## config.mk

```make
export PLATFORM = asap7
export DESIGN_NAME = thermal_encode_ctrl
export DESIGN_NICKNAME = d
export VERILOG_FILES = /design/src/rtl/thermal_encode_ctrl.sv
export SDC_FILE = /design/constraint.sdc
export NUM_CORES = 1
export LEC_CHECK = 0
export BUFFER_PORTS_ARGS = -buffer_cell BUFx4_ASAP7_75t_R
export CAP_MARGIN = 30
export CORE_ASPECT_RATIO = 1.4
export CORE_MARGIN = 2.5
export CORE_UTILIZATION = 33
export CORNER = BC
export DETAILED_ROUTE_END_ITERATION = 7
export HOLD_SLACK_MARGIN = 5.0
export PLACE_DENSITY = 0.57
export SYNTH_ARGS = -nofsm -noshare
export SYNTH_HDL_FRONTEND = slang
export SYNTH_SLANG_ARGS = --single-unit
```

## constraint.sdc

```tcl
# times in ps, capacitances in fF
create_clock -name clk -period 270 [get_ports clk]
set_input_delay 54 -clock clk [delete_from_list [all_inputs] [get_ports clk]]
set_output_delay 54 -clock clk [all_outputs]
set_load 1 [all_outputs]
```

## src/rtl/thermal_encode_ctrl.sv

```systemverilog
// Streams a stored image pixel-by-pixel from image RAM into the thermometer encoder.
// Optional stall counter port is enabled with `define THERM_CTRL_PERF_EN.
module thermal_encode_ctrl #(
   parameter int NUM_PIXELS  = 784,
   parameter int ADDR_WIDTH  = 10,
   parameter int INPUT_WIDTH = 8
) (
   input  logic                   clk,
   input  logic                   rst,
   input  logic                   start,
   output logic                   busy,
   output logic                   done,
   output logic                   img_rd_en,
   output logic [ADDR_WIDTH-1:0]  img_rd_addr,
   input  logic [INPUT_WIDTH-1:0] img_rd_data,
   input  logic                   plane_wr_ready,
   output logic [INPUT_WIDTH-1:0] enc_pixel,
   output logic                   enc_write_en,
   output logic [ADDR_WIDTH-1:0]  plane_wr_addr
`ifdef THERM_CTRL_PERF_EN
   ,
   output logic [15:0]            stall_cycles
`endif
);

   localparam int CW = ADDR_WIDTH + 1;
   localparam logic [CW-1:0] LAST = CW'(NUM_PIXELS);

   typedef enum logic [1:0] {S_IDLE, S_RUN, S_DRAIN, S_DONE} state_t;

   state_t                 state_q, state_d;
   logic [CW-1:0]          rd_cnt_q, rd_cnt_d;
   logic [CW-1:0]          wr_cnt_q, wr_cnt_d;
   logic                   rd_pend_q;
   logic [1:0]             fifo_cnt_q, fifo_cnt_d;
   logic                   fifo_wp_q, fifo_rp_q;
   logic [INPUT_WIDTH-1:0] fifo_mem_q [2];
   logic [INPUT_WIDTH-1:0] pix_hold_q;
   logic [ADDR_WIDTH-1:0]  addr_hold_q;
   logic                   push, pop, start_ok;
   logic [2:0]             inflight;

   always_comb begin
      push      = rd_pend_q;
      pop       = (fifo_cnt_q != 2'd0) && plane_wr_ready && !rst;
      inflight  = {1'b0, fifo_cnt_q} + {2'b00, rd_pend_q};
      // A read may be issued into a full window only if a slot frees this cycle.
      img_rd_en = !rst && (state_q == S_RUN) && (rd_cnt_q < LAST) &&
                  ((inflight < 3'd2) || ((inflight == 3'd2) && pop));
      img_rd_addr   = rd_cnt_q[ADDR_WIDTH-1:0];
      enc_write_en  = pop;
      enc_pixel     = pop ? fifo_mem_q[fifo_rp_q] : pix_hold_q;
      plane_wr_addr = pop ? wr_cnt_q[ADDR_WIDTH-1:0] : addr_hold_q;
      rd_cnt_d      = rd_cnt_q + CW'(img_rd_en);
      wr_cnt_d      = wr_cnt_q + CW'(pop);
      fifo_cnt_d    = fifo_cnt_q + 2'(push) - 2'(pop);
      start_ok      = (state_q == S_IDLE) && start;
      busy          = (state_q == S_RUN) || (state_q == S_DRAIN);
      done          = (state_q == S_DONE);

      state_d = state_q;
      case (state_q)
         S_IDLE:  if (start) state_d = S_RUN;
         S_RUN:   if (rd_cnt_d == LAST) state_d = S_DRAIN;
         S_DRAIN: if ((wr_cnt_d == LAST) && (fifo_cnt_d == 2'd0)) state_d = S_DONE;
         S_DONE:  state_d = S_IDLE;
         default: state_d = S_IDLE;
      endcase
   end

   always_ff @(posedge clk) begin
      if (rst) begin
         state_q     <= S_IDLE;
         rd_cnt_q    <= '0;
         wr_cnt_q    <= '0;
         rd_pend_q   <= 1'b0;
         fifo_cnt_q  <= 2'd0;
         fifo_wp_q   <= 1'b0;
         fifo_rp_q   <= 1'b0;
         pix_hold_q  <= '0;
         addr_hold_q <= '0;
      end else begin
         state_q   <= state_d;
         rd_pend_q <= img_rd_en;
         if (start_ok || (state_q == S_DONE)) begin
            rd_cnt_q <= '0;
            wr_cnt_q <= '0;
         end else begin
            rd_cnt_q <= rd_cnt_d;
            wr_cnt_q <= wr_cnt_d;
         end
         fifo_cnt_q <= fifo_cnt_d;
         if (push) fifo_wp_q <= ~fifo_wp_q;
         if (pop) begin
            fifo_rp_q   <= ~fifo_rp_q;
            pix_hold_q  <= fifo_mem_q[fifo_rp_q];
            addr_hold_q <= wr_cnt_q[ADDR_WIDTH-1:0];
         end
      end
   end

   always_ff @(posedge clk) begin
      if (push) fifo_mem_q[fifo_wp_q] <= img_rd_data;
   end

`ifdef THERM_CTRL_PERF_EN
   logic [15:0] stall_q;

   always_ff @(posedge clk) begin
      if (rst || start_ok) begin
         stall_q <= '0;
      end else if (busy && (fifo_cnt_q != 2'd0) && !plane_wr_ready && (stall_q != 16'hFFFF)) begin
         stall_q <= stall_q + 16'd1;
      end
   end

   assign stall_cycles = stall_q;
`endif

endmodule
```

==> results.toml, run 1 <==
[clock_tree]
clock_sinks = 63
clk_path_buf_depth = 2
numCtsBuffers = 9
cts_hold_buf = 0
clk_latency_ps = 46
clk_pin_slew_worst_paths_ps = 16
htree_levels = 3
cts_tree = "built"
clock-root-buffer = "BUFx4"

[die]
dieArea_um2 = 267
io_pins = 44
fp-row-count = 48
die_w_um = 14.5
die_h_um = 18.4
initial_utilization_pct = 34.2
coreArea_um2 = 123

[global_route]
grt_first_pass_wirelength_mm = 1.32
grt_max_degree = 23
grt_pass1_vias = 2623
overflow = 0
grtUsageTotal_pct = 3.85

[power]
p_switching_uw = 214
internal_power_uw = 654
finalPower_uw = 868
switching_share_pct = 24.6
vdd_drop_max_mv = 5.54
clkPwrFrac_pct = 35.6
cellLeakagePower_uw = 0.0351
cellPowerDensity_nw_per_um2 = 16700
p_seq_share_pct = 49.3
p_comb_share_pct = 15.1

[route]
dr_wl_m4_um = 89
route.vias.total = 2804
m2_length_um = 330
routed_wl_um = 843
avgViaCountPerCell = 5.81
drc = 0
first_pass_iters = 2
detail_route.iter0.violations = 14
m3WireLength_um = 392
ant_nets = 0
wl_per_cell_um = 1.75
top_layer_used = "M5"

[placement]
port-buffer-count = 43
place_congestion = 0.523
dp_cells = 460
dpl_cell_area_um2 = 48.8
post-dp-hpwl_um = 631

[cells_and_area]
fin_area_um2 = 51.9
utilization_pct = 42.1
diodes = 0
instances_no_fill = 483
areaGrowthSynthToFinish_pct = 23.3
layout_common_cells = "DFFHQNx1 (63), BUFx4 (47), INVx1 (39), AND2x2 (36), AO21x1 (34)"
nNetsFinal = 394
drive_gt1_share_pct = 39.5
mostFrequentLayoutCell = "DFFHQNx1"

[critical_path]
worstPathRequired_ps = 216
startpoint = "fifo_cnt_q[0]"
cp_max_fo = 22
reg2reg_from = "fifo_cnt_q[1]"
startpoint_type = "register"
worstPathArrival_ps = 211
worstSetupPathType = "register to output pin"
worstRegToRegCells = 10
end_kind = "output pin"

[logic_synthesis]
netlist.top_cell.by_area = "DFFHQNx1"
synth.avg_cell_area_um2 = 0.129
synth_cells = 327
synth.top_cell.area_share_pct = 43.6
yosys_warnings = 1
synth.cell_area_um2 = 42.1
synth_seq_cells = 63
synth.distinct_cells = 29
synth.top_cells.by_area = "DFFHQNx1 (44%), AND2x2 (7.7%), AO21x1 (7.1%)"
syn-num-nets = 339
yosysSeqAreaShare_pct = 43.6

[timing]
tightest_slew_ps = 106
finalHoldViolations = 0
fin_skew_ps = 2.76
finalMaxSlewViolations = 0
fin_crit_ps = 265
setup_viol = 0
maxSlewHeadroom_pct = 66.9
fin_crit_sh_pct = 98.1
fmax_ghz = 3.77
rsz0062_at_grt = "true"

[hold_path]
min_path_cells = 2
min_from = "rst"
min_path_type = "primary input to register"

[run_status]
status = "finished, final reports clean"

[flow_run]
drv_cap = 0
critical path, cell delays in order, from the launching register on:
cell and delay, ps:
DFFHQNx1 39, AND2x2 18, OR3x2 31, BUFx12f 18, NAND2x1 12, OA21x2 18
BUFx4 18
synth_stat cells:
library cell,number
DFFHQNx1,63
INVx1,40
AND2x2,37
AO21x1,34
NOR2x1,24
NAND2x1,16
AND3x1,13
BUFx2,12
AOI21x1,11
OR3x1,11
OA211x2,10
AND4x1,8
OA21x2,7
OR2x2,6
OR4x1,6
XNOR2x2,6
OAI21x1,5
XOR2x2,4
AOI211x1,2
BUFx6f,2
OA22x2,2
AND4x2,1
AND5x1,1
AO31x2,1
BUFx3,1
INVx4,1
NAND2x2,1
NOR3x1,1
OR5x1,1
flip-flops by register name (all words and copies together) (netlist names), named ones only:
| name | count |
|---|---|
| pix_hold_q | 8 |
| addr_hold_q | 10 |
| state_q | 2 |
| rd_cnt_q | 10 |
| push | 1 |
| fifo_wp_q | 1 |
| fifo_cnt_q | 2 |
| fifo_mem_q | 16 |
| fifo_rp_q | 1 |
| wr_cnt_q | 11 |
layout make-up:
type | instances | area [um^2]
Timing Repair inverter | 1 | 0.0437
Fill cell | 640 | 71.3
Clock inverter | 3 | 0.248
Multi-Input combinational cell | 208 | 20.7
Inverter | 41 | 1.88
Timing Repair Buffer | 58 | 6.07
Tap cell | 96 | 2.80
Clock buffer | 13 | 1.78
Sequential cell | 63 | 18.4
power by group through the flow:
stage	Combinational (uW)	Clock (uW)	Sequential, uW
6_report	131	309	428
5_1_grt	138	324	430
4_1_cts	130	315	428
3_5_place_dp	127	0	442
3_3_place_gp	126	0	442
2_1_floorplan	99.7	0	438
per-stage QoR:
stage                     hold WS, ps  TNS, ps  setup WS [ps]
final                            22.7        0           5.02
after global routing             20.1    -7.70          -2.50
after CTS                        20.8        0           1.25
after detailed placement         43.7        0           13.8
after global placement           44.1        0           14.4
after floorplan                  42.1        0           36.7
kinds of logic (layout without fill, tap and decap cells):
group / Yosys count / count (layout) / share of synthesized area (%)
DFF: 63 / 63 / 43.6
and+or+nand+nor: 126 / 126 / 27.2
xor gates and xnor gates: 10 / 10 / 3.81
AOI/OAI and AO/OA: 72 / 72 / 18.0
buffers and inverters: 56 / 116 / 7.34
worst paths after layout:
check | slack [ps] | to
setup / recovery | 5 | plane_wr_addr[9]
hold / removal | 23 | state_q[1]
setup reg to reg | 23 | state_q[1]
hold reg to reg | 41 | register
layer usage:
layer  vias to the layer above  GRT usage [%]
M1                        1186              -
M2                        1496           7.77
M3                          95           7.06
M4                          27           2.65
M5                           0           1.49
M6                           0              0
M7                           -              0
what timing repair did:
item,CTS,global route
resized for setup,3,16
pin swaps,1,2
endpoints found under the setup margin,18,14
cloned,0,2
setup buffers,3,2
No activity file was read; power rests on OpenSTA's default activity.
==> inputs of run 2 (changes only) <==
--- a/config.mk
+++ b/config.mk
@@ -5,6 +5,7 @@
 export SDC_FILE = /design/constraint.sdc
 export NUM_CORES = 1
 export LEC_CHECK = 0
+export ABC_AREA = 1
 export BUFFER_PORTS_ARGS = -buffer_cell BUFx4_ASAP7_75t_R
 export CAP_MARGIN = 30
 export CORE_ASPECT_RATIO = 1.4
==> run 2 against run 1 <==
Net effect: non-clock buffer count decreased by 5; final cell count is 13% higher; sequential share of layout area down 4.3 points; setup slack improved by 5.3 ps.
==> results.toml, run 2 <==
[run_status]
status = "finished, final reports clean"

[cells_and_area]
areaGrowthSynthToFinish_pct = 18.5
fillerInstances = 717
top_regs = "fifo_mem_q x16, wr_cnt_q x11"
largest_reg_flops = 16
top_register = "fifo_mem_q"
utilization_pct = 40.0
diodes = 0
mostFrequentLayoutCell = "DFFHQNx1"
drive_gt1_share_pct = 35.5
instances_no_fill = 548
layout_common_cells = "DFFHQNx1 (62), NOR2x1 (57), NAND2x1 (52), BUFx4 (52), INVx1 (39)"
nNetsFinal = 449

[clock_tree]
numCtsBuffers = 9
cts_tree = "built"
clk_latency_ps = 47
clock-root-buffer = "BUFx4"
htree_levels = 3
clk_path_buf_depth = 2
cts_hold_buf = 0
clk_pin_slew_worst_paths_ps = 19
clock_sinks = 63

[critical_path]
startpoint_type = "register"
crit_family = "buffers and inverters"
worstRegToRegCells = 13
slowest_delay_ps = 45
worstSetupPathType = "register to output pin"
path_buf_inv = 3
end_kind = "output pin"
cp_max_fo = 21
reg2reg_from = "rd_cnt_q[8]"
crit_chain = "NAND2x1, INVx1, NOR2x2, BUFx6f, NOR2x1, AO21x1, BUFx4"
crit_slowest_cell = "DFFHQNx2"
r2r_slack_ps = 24
worstPathArrival_ps = 206
reg2reg_to = "state_q[1]"
worstPathRequired_ps = 216

[logic_synthesis]
synth.cell_area_um2 = 49.8
synth_xor_area_share_pct = 2.92
synth-main-ff-cell = "DFFHQNx1"
synth.avg_cell_area_um2 = 0.128
synth.top_cells.by_area = "DFFHQNx1 (37%), NOR2x1 (10%), NAND2x1 (9.1%)"
synth-simple-area-share_pct = 37.1
yosys_warnings = 1
yosysMostFrequentCell = "DFFHQNx1"
synthAdderAreaFrac_pct = 0
synth_compound_area_share_pct = 16.1
netlist.top_cell.by_area = "DFFHQNx1"
synth.top_cell.area_share_pct = 36.9
yosysSeqAreaShare_pct = 36.9
synth_comb_area_leader = "simple AND/OR/NAND/NOR gates"
synthArstFlopShare_pct = 0
synth_cells = 390
synth.distinct_cells = 27
synth_seq_cells = 63
syn-num-nets = 402
synth_commonest_cells = "DFFHQNx1 (63), NOR2x1 (57), NAND2x1 (52)"

[global_route]
overflow = 0
grt_max_degree = 22
grt_first_pass_wirelength_mm = 1.46
grt_pass1_vias = 3066
grtUsageTotal_pct = 3.82

[timing]
finalMaxSlewViolations = 0
tightest_slew_ps = 106
maxSlewHeadroom_pct = 66.7
fin_skew_ps = 3.00
fin_crit_ps = 260
finalHoldViolations = 0
rsz0062_at_grt = "false"
fin_crit_sh_pct = 96.2
setup_viol = 0
finalSetupTns_ps = 0
fmax_ghz = 3.85

[route]
first_pass_iters = 2
avgViaCountPerCell = 5.47
wl_per_cell_um = 1.62
m2_length_um = 362
ant_nets = 0
m3WireLength_um = 428
detail_route.iter0.violations = 48
route.vias.total = 2999
drc = 0
routed_wl_um = 890
dr_wl_m4_um = 63

[placement]
port-buffer-count = 43
post-dp-hpwl_um = 712
dp_cells = 530
place_congestion = 0.516

[hold_path]
min_path_cells = 2
min_path_type = "primary input to register"
min_from = "img_rd_data[3]"
hold_end = "fifo_mem_q[0][3]"

[power]
clkPwrFrac_pct = 34.0
internal_power_uw = 641
p_seq_share_pct = 48.7
p_comb_share_pct = 17.3
vdd_drop_max_mv = 4.77
cellLeakagePower_uw = 0.0369
cellPowerDensity_nw_per_um2 = 15100
switching_share_pct = 28.2
p_switching_uw = 252

[die]
fp-row-count = 53
die_h_um = 19.5
initial_utilization_pct = 33.8
coreArea_um2 = 148
dieArea_um2 = 301
die_w_um = 15.4
io_pins = 44

[flow_run]
drv_cap = 0
-- run 2: area by class of cell --
type	count	area (um^2)	share of cell area, %
Sequential cell	63	18.4	31.1
Inverter	45	2.10	3.55
Multi-Input combinational cell	265	28.0	47.4
Tap cell	106	3.09	5.23
Timing Repair Buffer	53	5.35	9.06
Clock buffer	10	1.36	2.30
Clock inverter	6	0.802	1.36
-- run 2: power groups by stage --
stage	Clock [uW]	Combinational, uW	Sequential [uW]
floorplan	0	132	444
global placement	0	153	449
detailed placement	0	154	449
CTS	309	155	435
global route	320	162	436
finish	304	155	434
-- run 2: stage by stage --
stage | hold slack [ps] | setup WS, ps | total power [uW] | cell area, um^2
2_1_floorplan | 43.4 | 18.5 | 576 | 49.8
3_3_place_gp | 45.1 | 9.46 | 602 | 56.6
3_5_place_dp | 44.8 | 7.25 | 602 | 56.6
4_1_cts | 23.3 | 1.58 | 900 | 59.0
5_1_grt | 21.4 | 0.0604 | 919 | 59.1
6_report | 25.0 | 10.3 | 893 | 59.1
-- run 2: how the worst max path moves through the flow --
stage	startpoint	to	slack [ps]	cells past startpoint
finish	fifo_cnt_q[1]	plane_wr_addr[5]	10	7
global route	fifo_cnt_q[1]	plane_wr_addr[5]	0.06	7
CTS	fifo_cnt_q[0]	enc_pixel[0]	2	7
detailed placement	rst	state_q[1]	7	13
global placement	rst	state_q[1]	9	13
floorplan	rst	state_q[0]	19	13
-- run 2: repair_timing --
action / in CTS / in global routing
resized for setup: 4 / 0
setup buffers: 1 / 1
endpoints found under the setup margin: 16 / 16
-- run 2: cell families after synthesis --
family                 Yosys count
XOR/XNOR                         9
AO/OA/AOI/OAI                   77
buffers and inverters           62
AND/OR/NAND/NOR                179
flip-flops                      63
-- run 2: per-layer routing --
layer	global-route usage, %	part of all wire (%)	vias up
M4	1.76	7.1	29
M6	0	0	0
M2	7.79	41	1591
M3	7.46	48	73
M7	0	0	-
M1	-	-	1306
M5	1.66	4.0	0
==> inputs of run 3 (changes only) <==
--- a/config.mk
+++ b/config.mk
@@ -14,7 +14,7 @@
 export CORNER = BC
 export DETAILED_ROUTE_END_ITERATION = 7
 export HOLD_SLACK_MARGIN = 5.0
-export PLACE_DENSITY = 0.57
+export PLACE_DENSITY_LB_ADDON = 0.12
 export SYNTH_ARGS = -nofsm -noshare
 export SYNTH_HDL_FRONTEND = slang
 export SYNTH_SLANG_ARGS = --single-unit
==> constraint.sdc (replaced) <==
# times in ps, capacitances in fF
create_clock -name clk -period 280 [get_ports clk]
set_input_delay 56 -clock clk [delete_from_list [all_inputs] [get_ports clk]]
set_output_delay 56 -clock clk [all_outputs]
set_load 1 [all_outputs]
==> run 3 against run 2 <==
Net effect: sequential cell count did not move; die area did not move; hold slack improved by 4.0 ps; sequential power fell by 3%; clock power fell by 6.6%; setup slack improved by 0.27 ps; count of clock-buffer cells in the layout rose by 3; sequential share of layout area barely moved; global-route usage barely moved; via count rose by 0.10%; design area fell by 0.15%; largest power group unchanged; core utilization fell by 0.059 points.
==> results.toml, run 3 (synthesis results as in run 2) <==
[timing]
tightest_slew_ps = 103
finalMaxSlewViolations = 0
finalHoldViolations = 0
hold_slack_ps = 29.0
fmax_ghz = 3.71
maxSlewHeadroom_pct = 67.7
finalSetupTns_ps = 0
fin_skew_ps = 2.61
setup_viol = 0
fin_crit_sh_pct = 96.2
rsz0062_at_grt = "false"
fin_crit_ps = 269

[route]
detail_route.iter0.violations = 42
wl_per_cell_um = 1.67
ant_nets = 0
drc = 0
first_pass_iters = 2
route.vias.total = 3002
routed_wl_um = 916
avgViaCountPerCell = 5.47

[die]
die_w_um = 15.4
io_pins = 44
fp-row-count = 53
coreArea_um2 = 148
die_h_um = 19.5
dieArea_um2 = 301
initial_utilization_pct = 33.8

[clock_tree]
clk_latency_ps = 46
clk_path_buf_depth = 2
clock_sinks = 63
cts_tree = "built"
clock-root-buffer = "BUFx4"
htree_levels = 3
numCtsBuffers = 9
clk_pin_slew_worst_paths_ps = 17

[cells_and_area]
layout_common_cells = "DFFHQNx1 (62), NOR2x1 (57), BUFx4 (52), NAND2x1 (51), INVx1 (39)"
instances_no_fill = 549
top_regs = "fifo_mem_q x16, wr_cnt_q x11"
largest_reg_flops = 16
drive_gt1_share_pct = 35.9
mostFrequentLayoutCell = "DFFHQNx1"
areaGrowthSynthToFinish_pct = 18.3
multiInputGateArea_um2 = 28.0
seq_area_um2 = 18.4
diodes = 0
fin_area_um2 = 59.0
nNetsFinal = 450
top_register = "fifo_mem_q"
fillerInstances = 736

[critical_path]
cp_max_fo = 35
crit_chain = "NAND2x2, INVx1, NOR2x2, BUFx10, NOR2x1, AO21x1, BUFx4"
startpoint_type = "register"
worstSetupPathType = "register to output pin"
slowest_delay_ps = 47
crit_family = "buffers and inverters"
worstPathArrival_ps = 213
crit_slowest_cell = "DFFHQNx2"
end_kind = "output pin"
path_buf_inv = 3
worstPathRequired_ps = 224

[placement]
place_congestion = 0.523
dpl_cell_area_um2 = 56.6
dp_cells = 529
post-dp-hpwl_um = 741
port-buffer-count = 43

[global_route]
overflow = 0
grt_first_pass_wirelength_mm = 1.45
grt_max_degree = 36
grt_pass1_vias = 2987
grtUsageTotal_pct = 3.86

[hold_path]
min_path_type = "primary input to register"

[power]
cellLeakagePower_uw = 0.0371
finalPower_uw = 853
cellPowerDensity_nw_per_um2 = 14500
vdd_drop_max_mv = 4.35

[run_status]
status = "finished, final reports clean"

[flow_run]
drv_cap = 0
[run 3: cell count changes in the layout (fill, tap and decap cells not counted)]
cell and change:
BUFx2 +2, BUFx3 +2, INVx6 -2, BUFx10 +1, BUFx6f -1, CKINVDCx5p33 -1
INVx3 -1, INVx5 +1, NAND2x1 -1, NAND2x2 +1
[run 3: cell type report]
type | count | share of cell area [%]
multi-input cells | 265 | 47.5
flip-flops and latches | 63 | 31.2
repair buffers | 54 | 9.27
well taps | 106 | 5.24
inverters | 45 | 3.56
clock buffers | 13 | 2.74
clock inverters | 3 | 0.470
[run 3: routing by layer]
| layer | GRT usage [%] | vias up | routed length [um] |
|---|---|---|---|
| M7 | 0 | - | 0 |
| M6 | 0 | 0 | 0 |
| M1 | - | 1307 | - |
| M3 | 7.89 | 90 | 461 |
| M5 | 1.51 | 2 | 37 |
| M4 | 2.09 | 32 | 81 |
| M2 | 7.29 | 1571 | 335 |
[run 3: worst reg2reg max path, stage by stage (launching register included)]
cell and delay, ps:
DFFHQNx1 46, BUFx3 20, NOR2x1 14, INVx1 15, OAI21x1 15, NAND2x2 16
NAND3x2 23, NOR3x2 21, NAND2x2 21, NOR2x2 13, INVx2 9, NAND2x2 9
NOR2x2 8, NAND2x1 8, AOI21x1 9
[run 3: where the power goes]
group | leakage [uW] | switching [uW] | internal (uW) | total, uW
Combinational | 0.0254 | 64.3 | 85.2 | 149
Clock | 0.00153 | 135 | 149 | 284
Sequential | 0.0102 | 26.9 | 393 | 420
Total | 0.0371 | 227 | 627 | 853
[run 3: worst paths after layout]
kind | start | end | slack (ps) | cells after the start
hold reg to reg | fifo_mem_q[0][0] | fifo_mem_q[0][0] | 45 | 2
setup / recovery | fifo_cnt_q[1] | plane_wr_addr[8] | 11 | 7
setup reg to reg | fifo_cnt_q[0] | state_q[1] | 27 | 14
hold / removal | img_rd_data[1] | fifo_mem_q[0][1] | 29 | 2
[run 3: through the flow]
step	util, %	setup slack (ps)
3_5_place_dp	38.3	11.8
4_1_cts	39.6	1.78
2_1_floorplan	-	26.5
5_1_grt	40.0	2.25
3_3_place_gp	38.3	14.4
6_report	40.0	10.6
[run 3: repair_timing]
action | 4_1_cts | 5_1_grt
setup endpoints to repair | 0 | 16
hold buffers | 0 | 0
setup buffers | 0 | 4
gates resized for setup | 0 | 3
